**config.mk**
```make
export PLATFORM = asap7
export DESIGN_NAME = fpu_mult_ctrl
export DESIGN_NICKNAME = d
export VERILOG_FILES = /design/src/rtl/fpu_mult_ctrl.sv
export SDC_FILE = /design/constraint.sdc
export NUM_CORES = 1
export LEC_CHECK = 0
export ABC_AREA = 1
export ABC_CLOCK_PERIOD_IN_PS = 180
export BUFFER_PORTS_ARGS = -buffer_cell BUFx2_ASAP7_75t_R
export CAP_MARGIN = 20
export CORE_MARGIN = 0.5
export CORE_UTILIZATION = 30
export CORNER = BC
export CTS_CLUSTER_SIZE = 28
export DETAILED_ROUTE_END_ITERATION = 7
export PLACE_DENSITY = 0.65
export SYNTH_ARGS = -nofsm -noshare
export SYNTH_HDL_FRONTEND = slang
export SYNTH_SLANG_ARGS = --single-unit
```
**constraint.sdc**
```tcl
# times in ps, capacitances in fF
create_clock -name clk -period 180 [get_ports clk]
set_input_delay 27 -clock clk [delete_from_list [all_inputs] [get_ports clk]]
set_output_delay 27 -clock clk [all_outputs]
set_load 2 [all_outputs]
```
**src/rtl/fpu_mult_ctrl.sv**
```systemverilog
// Request/response sequencer around a combinational single-precision multiplier.
// Optional IEEE exception flags are built when FPU_MULT_FLAGS_EN is defined.
module fpu_mult_ctrl #(
    parameter int unsigned LATENCY = 1,
    parameter int unsigned TAG_W   = 5
) (
    input  logic             clk,
    input  logic             rst_n,
    input  logic             req_valid,
    output logic             req_ready,
    input  logic [31:0]      req_a,
    input  logic [31:0]      req_b,
    input  logic [2:0]       req_rm,
    input  logic [TAG_W-1:0] req_tag,
    input  logic [2:0]       frm,
    input  logic             flush,
    output logic             mul_on,
    output logic [31:0]      mul_a,
    output logic [31:0]      mul_b,
    output logic [2:0]       mul_rm,
    input  logic [31:0]      mul_out,
    output logic             rsp_valid,
    input  logic             rsp_ready,
    output logic [31:0]      rsp_data,
    output logic [TAG_W-1:0] rsp_tag,
    output logic             rsp_illegal,
    output logic [4:0]       rsp_fflags
);

    localparam int unsigned CNT_W  = 4;
    localparam int unsigned DATA_W = 32;
    localparam int unsigned RM_W   = 3;
    localparam int unsigned FLAG_W = 5;

    typedef enum logic [1:0] {
        IDLE = 2'd0,
        BUSY = 2'd1,
        DONE = 2'd2
    } state_t;

    state_t              state_q, state_d;
    logic [CNT_W-1:0]    cnt_q, cnt_d;
    logic                mul_on_q, mul_on_d;
    logic [DATA_W-1:0]   mul_a_q, mul_a_d;
    logic [DATA_W-1:0]   mul_b_q, mul_b_d;
    logic [RM_W-1:0]     mul_rm_q, mul_rm_d;
    logic                rsp_valid_q, rsp_valid_d;
    logic [DATA_W-1:0]   rsp_data_q, rsp_data_d;
    logic [TAG_W-1:0]    rsp_tag_q, rsp_tag_d;
    logic                rsp_illegal_q, rsp_illegal_d;
    logic [FLAG_W-1:0]   rsp_fflags_q, rsp_fflags_d;

    logic [RM_W-1:0]     eff_rm_c;
    logic                rm_illegal_c;
    logic                accept_c;
    logic [FLAG_W-1:0]   flags_c;

    // Dynamic rounding mode (111) defers to the CSR; 101..111 are reserved.
    assign eff_rm_c     = (req_rm == 3'b111) ? frm : req_rm;
    assign rm_illegal_c = (eff_rm_c >= 3'd5);

    assign req_ready = !flush && ((state_q == IDLE) || ((state_q == DONE) && rsp_ready));
    assign accept_c  = req_valid && req_ready;

`ifdef FPU_MULT_FLAGS_EN
    logic a_exp_ff, b_exp_ff, a_man_nz, b_man_nz;
    logic a_snan, b_snan, a_inf, b_inf, a_zero, b_zero;
    logic res_inf, flag_nv, flag_of;

    // Flags are derived from the held operands and the result being captured.
    assign a_exp_ff = &mul_a_q[30:23];
    assign b_exp_ff = &mul_b_q[30:23];
    assign a_man_nz = |mul_a_q[22:0];
    assign b_man_nz = |mul_b_q[22:0];
    assign a_snan   = a_exp_ff && a_man_nz && !mul_a_q[22];
    assign b_snan   = b_exp_ff && b_man_nz && !mul_b_q[22];
    assign a_inf    = a_exp_ff && !a_man_nz;
    assign b_inf    = b_exp_ff && !b_man_nz;
    assign a_zero   = ~|mul_a_q[30:0];
    assign b_zero   = ~|mul_b_q[30:0];
    assign res_inf  = (&mul_out[30:23]) && !(|mul_out[22:0]);
    assign flag_nv  = a_snan || b_snan || (a_inf && b_zero) || (a_zero && b_inf);
    assign flag_of  = res_inf && !a_exp_ff && !b_exp_ff;
    assign flags_c  = {flag_nv, 1'b0, flag_of, 1'b0, flag_of};
`else
    assign flags_c  = '0;
`endif

    always_comb begin
        state_d       = state_q;
        cnt_d         = cnt_q;
        mul_on_d      = mul_on_q;
        mul_a_d       = mul_a_q;
        mul_b_d       = mul_b_q;
        mul_rm_d      = mul_rm_q;
        rsp_valid_d   = rsp_valid_q;
        rsp_data_d    = rsp_data_q;
        rsp_tag_d     = rsp_tag_q;
        rsp_illegal_d = rsp_illegal_q;
        rsp_fflags_d  = rsp_fflags_q;

        if (flush) begin
            state_d     = IDLE;
            cnt_d       = '0;
            mul_on_d    = 1'b0;
            rsp_valid_d = 1'b0;
        end else begin
            unique case (state_q)
                BUSY: begin
                    if (cnt_q == CNT_W'(1)) begin
                        state_d       = DONE;
                        cnt_d         = '0;
                        mul_on_d      = 1'b0;
                        rsp_valid_d   = 1'b1;
                        rsp_data_d    = mul_out;
                        rsp_illegal_d = 1'b0;
                        rsp_fflags_d  = flags_c;
                    end else begin
                        cnt_d = cnt_q - CNT_W'(1);
                    end
                end
                DONE: begin
                    if (rsp_ready) begin
                        state_d     = IDLE;
                        rsp_valid_d = 1'b0;
                    end
                end
                default: begin
                    state_d = IDLE;
                end
            endcase

            // A new request overrides the DONE->IDLE retirement so there is no bubble.
            if (accept_c) begin
                mul_a_d   = req_a;
                mul_b_d   = req_b;
                mul_rm_d  = eff_rm_c;
                rsp_tag_d = req_tag;
                if (rm_illegal_c) begin
                    state_d       = DONE;
                    cnt_d         = '0;
                    mul_on_d      = 1'b0;
                    rsp_valid_d   = 1'b1;
                    rsp_data_d    = '0;
                    rsp_illegal_d = 1'b1;
                    rsp_fflags_d  = '0;
                end else begin
                    state_d     = BUSY;
                    cnt_d       = CNT_W'(LATENCY);
                    mul_on_d    = 1'b1;
                    rsp_valid_d = 1'b0;
                end
            end
        end
    end

    always_ff @(posedge clk or negedge rst_n) begin
        if (!rst_n) begin
            state_q       <= IDLE;
            cnt_q         <= '0;
            mul_on_q      <= 1'b0;
            mul_a_q       <= '0;
            mul_b_q       <= '0;
            mul_rm_q      <= '0;
            rsp_valid_q   <= 1'b0;
            rsp_data_q    <= '0;
            rsp_tag_q     <= '0;
            rsp_illegal_q <= 1'b0;
            rsp_fflags_q  <= '0;
        end else begin
            state_q       <= state_d;
            cnt_q         <= cnt_d;
            mul_on_q      <= mul_on_d;
            mul_a_q       <= mul_a_d;
            mul_b_q       <= mul_b_d;
            mul_rm_q      <= mul_rm_d;
            rsp_valid_q   <= rsp_valid_d;
            rsp_data_q    <= rsp_data_d;
            rsp_tag_q     <= rsp_tag_d;
            rsp_illegal_q <= rsp_illegal_d;
            rsp_fflags_q  <= rsp_fflags_d;
        end
    end

    assign mul_on      = mul_on_q;
    assign mul_a       = mul_a_q;
    assign mul_b       = mul_b_q;
    assign mul_rm      = mul_rm_q;
    assign rsp_valid   = rsp_valid_q;
    assign rsp_data    = rsp_data_q;
    assign rsp_tag     = rsp_tag_q;
    assign rsp_illegal = rsp_illegal_q;
    assign rsp_fflags  = rsp_fflags_q;

endmodule

```
== After elaboration in Yosys (flattened, before gate mapping) ==
Cells that the tools add are included.

* Output and inout port bits: 113
* Register bits after elaboration: 118
* Input bits: 112

* Mux-type cells: 35
* Reductions and logical operators: 13
* Bitwise operators: 1
* Magnitude comparators: 1
* Equality and inequality tests: 6
* Add/subtract/negate cells: 1

{| class="wikitable"
|+ Operators by type and width
! kind !! count
|-
| 2-to-1 mux 32 bit || 4
|-
| 2-to-1 mux 5 bit || 4
|-
| 2-to-1 mux 4 bit || 4
|-
| 2-to-1 mux 1 bit || 15
|-
| 2-to-1 mux 2 bit || 5
|-
| inequality test 4 bit, second input constant || 2
|-
| AND reduction 2 bit || 3
|-
| nonzero test 3 bit || 2
|-
| == test 4 x 1 -> 1 bit, second input constant || 1
|-
| one-hot mux 2 bit (2 select lines) || 1
|-
| nonzero test 4 bit || 1
|-
| subtractor 4 x 1 -> 4 bit, second input constant || 1
|-
| == test 3 bit, second input constant || 1
|-
| greater-or-equal comparator 3 bit, second input constant || 1
|-
| logical AND 1 bit || 3
|-
| 2-to-1 mux 3 bit || 1
|-
| AND reduction 3 bit || 1
|-
| == test 2 x 1 -> 1 bit, second input constant || 1
|-
| == test 2 bit, second input constant || 1
|-
| zero test 2 bit || 1
|-
| one-hot mux 1 bit (2 select lines) || 1
|-
| zero test 1 bit || 1
|-
| logical OR 1 bit || 1
|-
| inverter 1 bit || 1
|}

== Longest topological paths before layout ==
Gate-level depths: netlist (run 1).

* Depth in word-level cells: 7
* Depth in mapped cells: 8

== Worst setup path after synthesis (run 1) ==
OpenSTA, ideal clock, no wires.

* Kind: register to register
* From: register state_q[1]
* To: register rsp_data_q[21] (netlist: rsp_data[21])
* Stages on the path, launching flop included: 9
* Slack: -5.6 ps
* Data arrival time: 170.2 ps
* Clock period less this slack: 185.6 ps
* Cells stage by stage: DFFASRHQNx1 -> INVx2 -> NAND2x1 -> NAND2x1 -> NOR2x2 -> NAND2x2 -> NOR2x2 -> BUFx4f -> AOI211x1

* Cells in the longest elaborated chain, start to end: 6
* Elaborated cells between the ends (all ways): 10

{| class="wikitable"
|+ Ends and longest elaborated chain
! item !! RTL line !! source
|-
| start, declared || 41 || <nowiki>state_t state_q, state_d;</nowiki>
|-
| start signal, assigned || 171 || <nowiki>state_q <= state_d;</nowiki>
|-
| == test 2 bit || 62 || <nowiki>assign req_ready = !flush && ((state_q == IDLE) || ((state_q == DONE) && rsp_ready));</nowiki>
|-
| logical AND 1 bit || 62 ||
|-
| logical OR 1 bit || 62 ||
|-
| logical AND 1 bit || 62 ||
|-
| logical AND 1 bit || 63 || <nowiki>assign accept_c = req_valid && req_ready;</nowiki>
|-
| 2-to-1 mux 32 bit * || 134 || <nowiki>if (accept_c) begin</nowiki>
|-
| end signal, assigned || 178 || <nowiki>rsp_data_q <= rsp_data_d;</nowiki>
|-
| end, declared || 48 || <nowiki>logic [DATA_W-1:0] rsp_data_q, rsp_data_d;</nowiki>
|}

Mark *: on every way between the ends. The rest lies on a longest branch, timed or not.
A chain may end at the register's enable or synchronous reset.

== Final worst setup path (run 1) ==
* From: register state_q[0]
* To: register rsp_data_q[13] (netlist: rsp_data[13])

The elaborated chain is that of the path after synthesis.

==> results of run 1 <==
-- what timing repair did --
item / CTS / global route
hold buffers: 209 / 6
cloned: 5 / 9
setup buffers: 8 / 8
endpoints found under the hold margin: 127 / 5
gates resized for setup: 22 / 58
pin swaps: 21 / 16
setup endpoints to repair: 24 / 112
-- kinds of logic after synthesis --
kind of cell	share of synthesized area (%)
simple gates	15.4
flops	57.0
compound gates	17.7
buf+inv	9.78
other cells	0.0558
-- power by group --
part | switching [W] | total (W) | leakage, nW | internal [W]
logic | 0.000582 | 0.00125 | 45.9 | 0.000666
clock network | 0.000417 | 0.00122 | 5.10 | 0.000804
registers | 0.000207 | 0.00137 | 13.3 | 0.00117
-- final cells by class --
class                           count  share of cell area (%)
Multi-Input combinational cell    257                    20.9
Tie cell                          118                    3.89
Tap cell                          118                    2.59
Clock buffer                       27                    3.89
Clock inverter                      4                   0.253
Timing Repair Buffer              501                    30.6
Inverter                          127                    4.26
Sequential cell                   118                    33.7
-- worst paths after layout --
check                          endpoint  cells past startpoint
max                        rsp_data[13]                      9
min                        rsp_data[11]                      5
max reg2reg                rsp_data[13]                      9
min reg2reg                rsp_data[30]                      1
max in group asynchronous      mul_a[5]                      4
min in group asynchronous     rsp_valid                      4
-- cell usage after synthesis --
| cell | count | area share, % |
|---|---|---|
| AOI21x1 | 1 | 0.15 |
| BUFx6f | 2 | 0.37 |
| INVx2 | 3 | 0.22 |
| NOR3x1 | 1 | 0.20 |
| OAI22x1 | 3 | 0.56 |
| NOR2x2 | 2 | 0.37 |
| OR4x1 | 3 | 0.39 |
| INVx1 | 124 | 6.9 |
| AO21x1 | 75 | 8.4 |
| OA21x2 | 3 | 0.39 |
| BUFx4f | 1 | 0.15 |
| NAND2x1 | 12 | 1.3 |
| AND2x2 | 3 | 0.33 |
| TIEHIx1 | 1 | 0.056 |
| AOI211x1 | 31 | 6.9 |
| NOR2x1 | 113 | 13 |
| BUFx2 | 18 | 1.7 |
| OAI21x1 | 9 | 1.3 |
| DFFASRHQNx1 | 118 | 57 |
| BUFx3 | 4 | 0.45 |
| NAND2x2 | 1 | 0.19 |
-- stage by stage --
stage          cells  cell area, µm²  worst slack (ps)
3_3_place_gp     996             105              3.28
5_1_grt         1270             133             -22.5
2_1_floorplan    645            83.7             -3.90
4_1_cts         1248             128             -16.6
6_report        1270             133             -14.6
3_5_place_dp     996             105             0.921
-- metal layers --
layer / global-route usage, % / vias to the layer above / share of wire, %
M7: 0 / - / 0
M6: 0 / 0 / 0
M5: 2.33 / 2 / 3.1
M4: 3.47 / 105 / 12
M3: 15.6 / 466 / 49
M2: 18.6 / 3646 / 36
M1: - / 2710 / -
-- flip-flops by register name, summed over array words and instances (netlist names) --
name and count:
mul_b 32, mul_on 1, rsp_illegal 1, rsp_data 32, cnt_q 4, state_q 2, rsp_valid 1, rsp_fflags 5
mul_rm 3, rsp_tag 5, mul_a 32
-- worst reg2reg max path: cells and delay by family, from the launching register on --
| family | cells | stage delay, ps |
|---|---|---|
| flops | 1 | 45 |
| simple gates | 5 | 73 |
| compound gates | 1 | 15 |
| buf+inv | 3 | 47 |
==> flow_summary.ini, run 1 <==
[floorplanning]
die_h_um = 17.2
io_pins = 225
coreArea_um2 = 256
num_rows = 59
start_util_pct = 30.6
fp.dieW_um = 17.2
die_area_um2 = 295

[worst_setup_path]
critPathLaunchType = flop
cp_data_arrival_time_ps = 241
slowest_delay_ps = 45
critPathKind = flop to flop
crit_family = simple AND/OR/NAND/NOR gates
r2r_start = state_q[0]
slowest_stage = DFFASRHQNx1
cp-end-kind = flop
worst-path-buf-inv = 3
crit_path_start = state_q[0]
critPathMaxFanout = 7
reg2reg_slack_ps = -15
path_common_cell = NOR2x2
path_cells = INVx2, NOR2x1, NAND2x1, BUFx3, NOR2x2, NAND2x2, NOR2x2, BUFx6f, AOI211x1
required_ps = 226

[power_and_ir_drop]
cellLeakagePower_nw = 64.2
powerDensity_nw_per_um2 = 28900
peakVddDrop_mv = 9.90
finalPower_w = 0.00384

[global_routing]
grt_pass1_vias = 6592
grt_start_max_net_pins = 27
overflow = 0
grt_pass1_wl_mm = 3.13
grt_util_all_layers_pct = 8.10

[placement]
place.gp.congestion = 0.546
place.port_buffers = 224
hpwlAfterDp_mm = 1.34

[cts]
cts_tree = done
cts.clk_slew.worst_paths_ps = 12
htreeDepth = 4
numCtsBuffers = 17
clockBufferDepth = 2
cts.sinks = 118
cts_root_buffer = BUFx4
worstSkewPairLatency_ps = 60

[job]
drv_cap = 0

[finish]
layout.nets = 1252
syn_to_final_growth_pct = 69.3
fin_util_pct = 51.8
diodes = 0
fillers = 1249
final_common_cell = BUFx2
seqCellArea_um2 = 44.7
final_cell_mix = 440 x BUFx2, 122 x INVx1, 118 x DFFASRHQNx1, 118 x TIEHIx1, 85 x NOR2x1
multi_input_comb_area_um2 = 27.7
drive_gt1_share_pct = 50.0

[yosys]
synth-warning-count = 1
syn_inst = 528
seq_area_frac_synth_pct = 57.0
synth_area_um2 = 78.4
post_synth_num_cell_types = 21
synth-seq-cells = 118
synth.avg_cell_area_um2 = 0.149

[sta]
max_freq_ghz = 5.14
fin_ws_ps = -14.6
hold_viol = 0
rsz0062_at_grt = true
tightest_slew_ps = 87.6
fin_skew_ps = 3.16
drv_slew = 0
slew_headroom_pct = 72.6
min_period_ps = 195
whs_ps = 1.40
setup_violations = 107
fin_crit_sh_pct = 108
setup-tns-final_ps = -979

[detailed_routing]
m2_length_um = 739
dr.first_iter.drc_count = 121
dr_total_vias = 6929
drc = 0
vias_per_cell = 5.46
wl_per_cell_um = 1.59
drtPass1Iterations = 4
drt_wl_total_mm = 2.03
antenna_left = 0
wl_m3_um = 987
dr_wl_m4_um = 234

[run_status]
status = finished, violations left
violations = setup timing

[worst_hold_path]
hp-start = mul_out[11]
hp-class = primary input to flop
(Power assumes the default switching activity.)
==> run 2, diff against run 1 <==
Settings changed: CORE_UTILIZATION 30 to 35, PLACE_DENSITY 0.65 to unset, PLACE_DENSITY_LB_ADDON set to 0.05.
==> run 2 against run 1 <==
The flow still finishes with violations (setup timing). First-iteration DRC count is 13% lower. Final area is 0.46% higher. Register-to-register slack hardly changed. Sequential cell count stayed put. Worst setup slack better by 0.072 ps. Maximum frequency hardly changed. Count of clock-buffer cells in the layout is 2 lower. Routed wire length is 3.2% lower. Die area is 13% lower. Clock power is 4% lower. Critical path type is now flop to output port. Largest cell class unchanged.
==> flow_summary.ini, run 2 (synthesis results as in run 1) <==
[run_status]
status = finished, violations left
violations = setup timing

[detailed_routing]
dr.first_iter.drc_count = 105
wl_m3_um = 942
m2_length_um = 765
dr_wl_m4_um = 171
drt_wl_total_mm = 1.96
vias_per_cell = 5.45
drc = 0
wl_per_cell_um = 1.56
dr_total_vias = 6871
drtPass1Iterations = 4
antenna_left = 0

[sta]
max_freq_ghz = 5.14
slew_headroom_pct = 76.1
min_period_ps = 195
whs_ps = 2.41
drv_slew = 0
fin_crit_sh_pct = 108
hold_viol = 0
tightest_slew_ps = 76.5
setup-tns-final_ps = -768
rsz0062_at_grt = true
fin_ws_ps = -14.5
fin_skew_ps = 3.43
setup_violations = 110

[placement]
dp_slack_ps = -0.469
hpwlAfterDp_mm = 1.27
place.port_buffers = 224
place.gp.congestion = 0.551

[global_routing]
grt_pass1_wl_mm = 3.14
grt_start_max_net_pins = 50
grt_pass1_vias = 6814
grt_util_all_layers_pct = 9.29
overflow = 0

[worst_setup_path]
worstReg2RegEnd = rsp_fflags[3]
required_ps = 153
crit_end = req_ready
critPathMaxFanout = 2
crit_path_start = state_q[1]
cp-end-kind = output port
critPathKind = flop to output port
reg2reg_slack_ps = -14
cp_data_arrival_time_ps = 168
worstRegToRegCells = 10
r2r_start = state_q[1]
critPathLaunchType = flop

[floorplanning]
coreArea_um2 = 221
fp.dieW_um = 16.0
start_util_pct = 35.4
die_h_um = 16.0
io_pins = 225
num_rows = 55
die_area_um2 = 255

[cts]
worstSkewPairLatency_ps = 61
numCtsBuffers = 17
htreeDepth = 4
cts_root_buffer = BUFx4
cts_tree = done
clockBufferDepth = 2
cts.sinks = 118
cts.clk_slew.worst_paths_ps = 11

[power_and_ir_drop]
p_comb_share_pct = 33.1
p_int_w = 0.00260
powerDensity_nw_per_um2 = 28600
clock_power_share_pct = 30.7
p_sw_w = 0.00122
cellLeakagePower_nw = 64.5
p_sw_share_pct = 31.9
peakVddDrop_mv = 7.68
power_frac_seq_pct = 36.2

[finish]
layout.nets = 1252
fin_util_pct = 60.3
drive_gt1_share_pct = 51.7
diodes = 0
syn_to_final_growth_pct = 70.0
fillers = 1161
final_common_cell = BUFx2
final_cell_mix = 447 x BUFx2, 123 x INVx1, 118 x DFFASRHQNx1, 118 x TIEHIx1, 75 x AO21x1

[job]
drv_cap = 0

[worst_hold_path]
hp-class = primary input to flop
hp-start = mul_out[11]
==> run 2: changes by cell type in the layout (fill, tap and decap cells not counted), moves of 2 or more <==
| cell | before | now |
|---|---|---|
| NOR2x2 | 30 | 52 |
| BUFx8 | 1 | 4 |
| BUFx6f | 21 | 17 |
| NOR2x1 | 85 | 63 |
| BUFx3 | 27 | 20 |
| BUFx4f | 4 | 6 |
| BUFx12 | 6 | 3 |
| BUFx2 | 440 | 447 |
| INVx5 | 0 | 2 |
==> run 2: area by class of cell <==
| type | instances | area [µm²] | share of cell area [%] |
|---|---|---|---|
| Sequential cell | 118 | 44.7 | 33.5 |
| Tap cell | 110 | 3.21 | 2.40 |
| Multi-Input combinational cell | 257 | 28.9 | 21.7 |
| Clock inverter | 5 | 0.423 | 0.317 |
| Timing Repair Buffer | 501 | 40.4 | 30.3 |
| Clock buffer | 25 | 4.84 | 3.63 |
| Inverter | 127 | 5.66 | 4.24 |
| Tie cell | 118 | 5.16 | 3.87 |
==> run 2: how the worst min path moves through the flow <==
stage | end | slack [ps] | cells after the start
final | rsp_data[11] | 2 | 5
after global routing | mul_a[30] | 0.03 | 4
after CTS | mul_rm[0] | -5 | 4
after detailed placement | rsp_data[14] | 32 | 1
after global placement | rsp_data[14] | 31 | 1
after floorplan | cnt_q[0] | 10 | 0
==> run 2: timing repair <==
action	CTS	global route
endpoints found under the hold margin	121	15
hold buffers	207	17
gates cloned	7	8
setup endpoints to repair	24	113
pin swaps	24	19
setup buffers	5	6
resized for setup	27	78
==> run 2: power by group through the flow <==
stage	clock network, W	registers, W	logic [W]
floorplan	0	0.00134	0.000633
global placement	0	0.00136	0.00105
detailed placement	0	0.00136	0.00106
CTS	0.00119	0.00135	0.00119
global route	0.00122	0.00140	0.00133
finish	0.00117	0.00138	0.00126
==> run 2: routing by layer <==
metal | vias to the layer above | track usage [%] | part of all wire (%)
M7 | - | 0 | 0
M6 | 0 | 0 | 0
M5 | 0 | 3.03 | 4.2
M4 | 122 | 3.71 | 8.7
M3 | 410 | 17.7 | 48
M2 | 3630 | 21.4 | 39
M1 | 2709 | - | -
==> run 2: critical path: stages, from the launching register on <==
cell and delay, ps:
DFFASRHQNx1 45, INVx2 10, NAND2x1 8, NAND2x1 11, BUFx3 15, INVx2 4, BUFx3 13
==> run 2: per-stage QoR <==
stage               instance area (µm²)  power (W)  std cells
finish                              133    0.00382       1261
global route                        133    0.00395       1261
CTS                                 127    0.00373       1231
detailed placement                  104    0.00242        983
global placement                    104    0.00241        983
floorplan                          83.7    0.00198        645
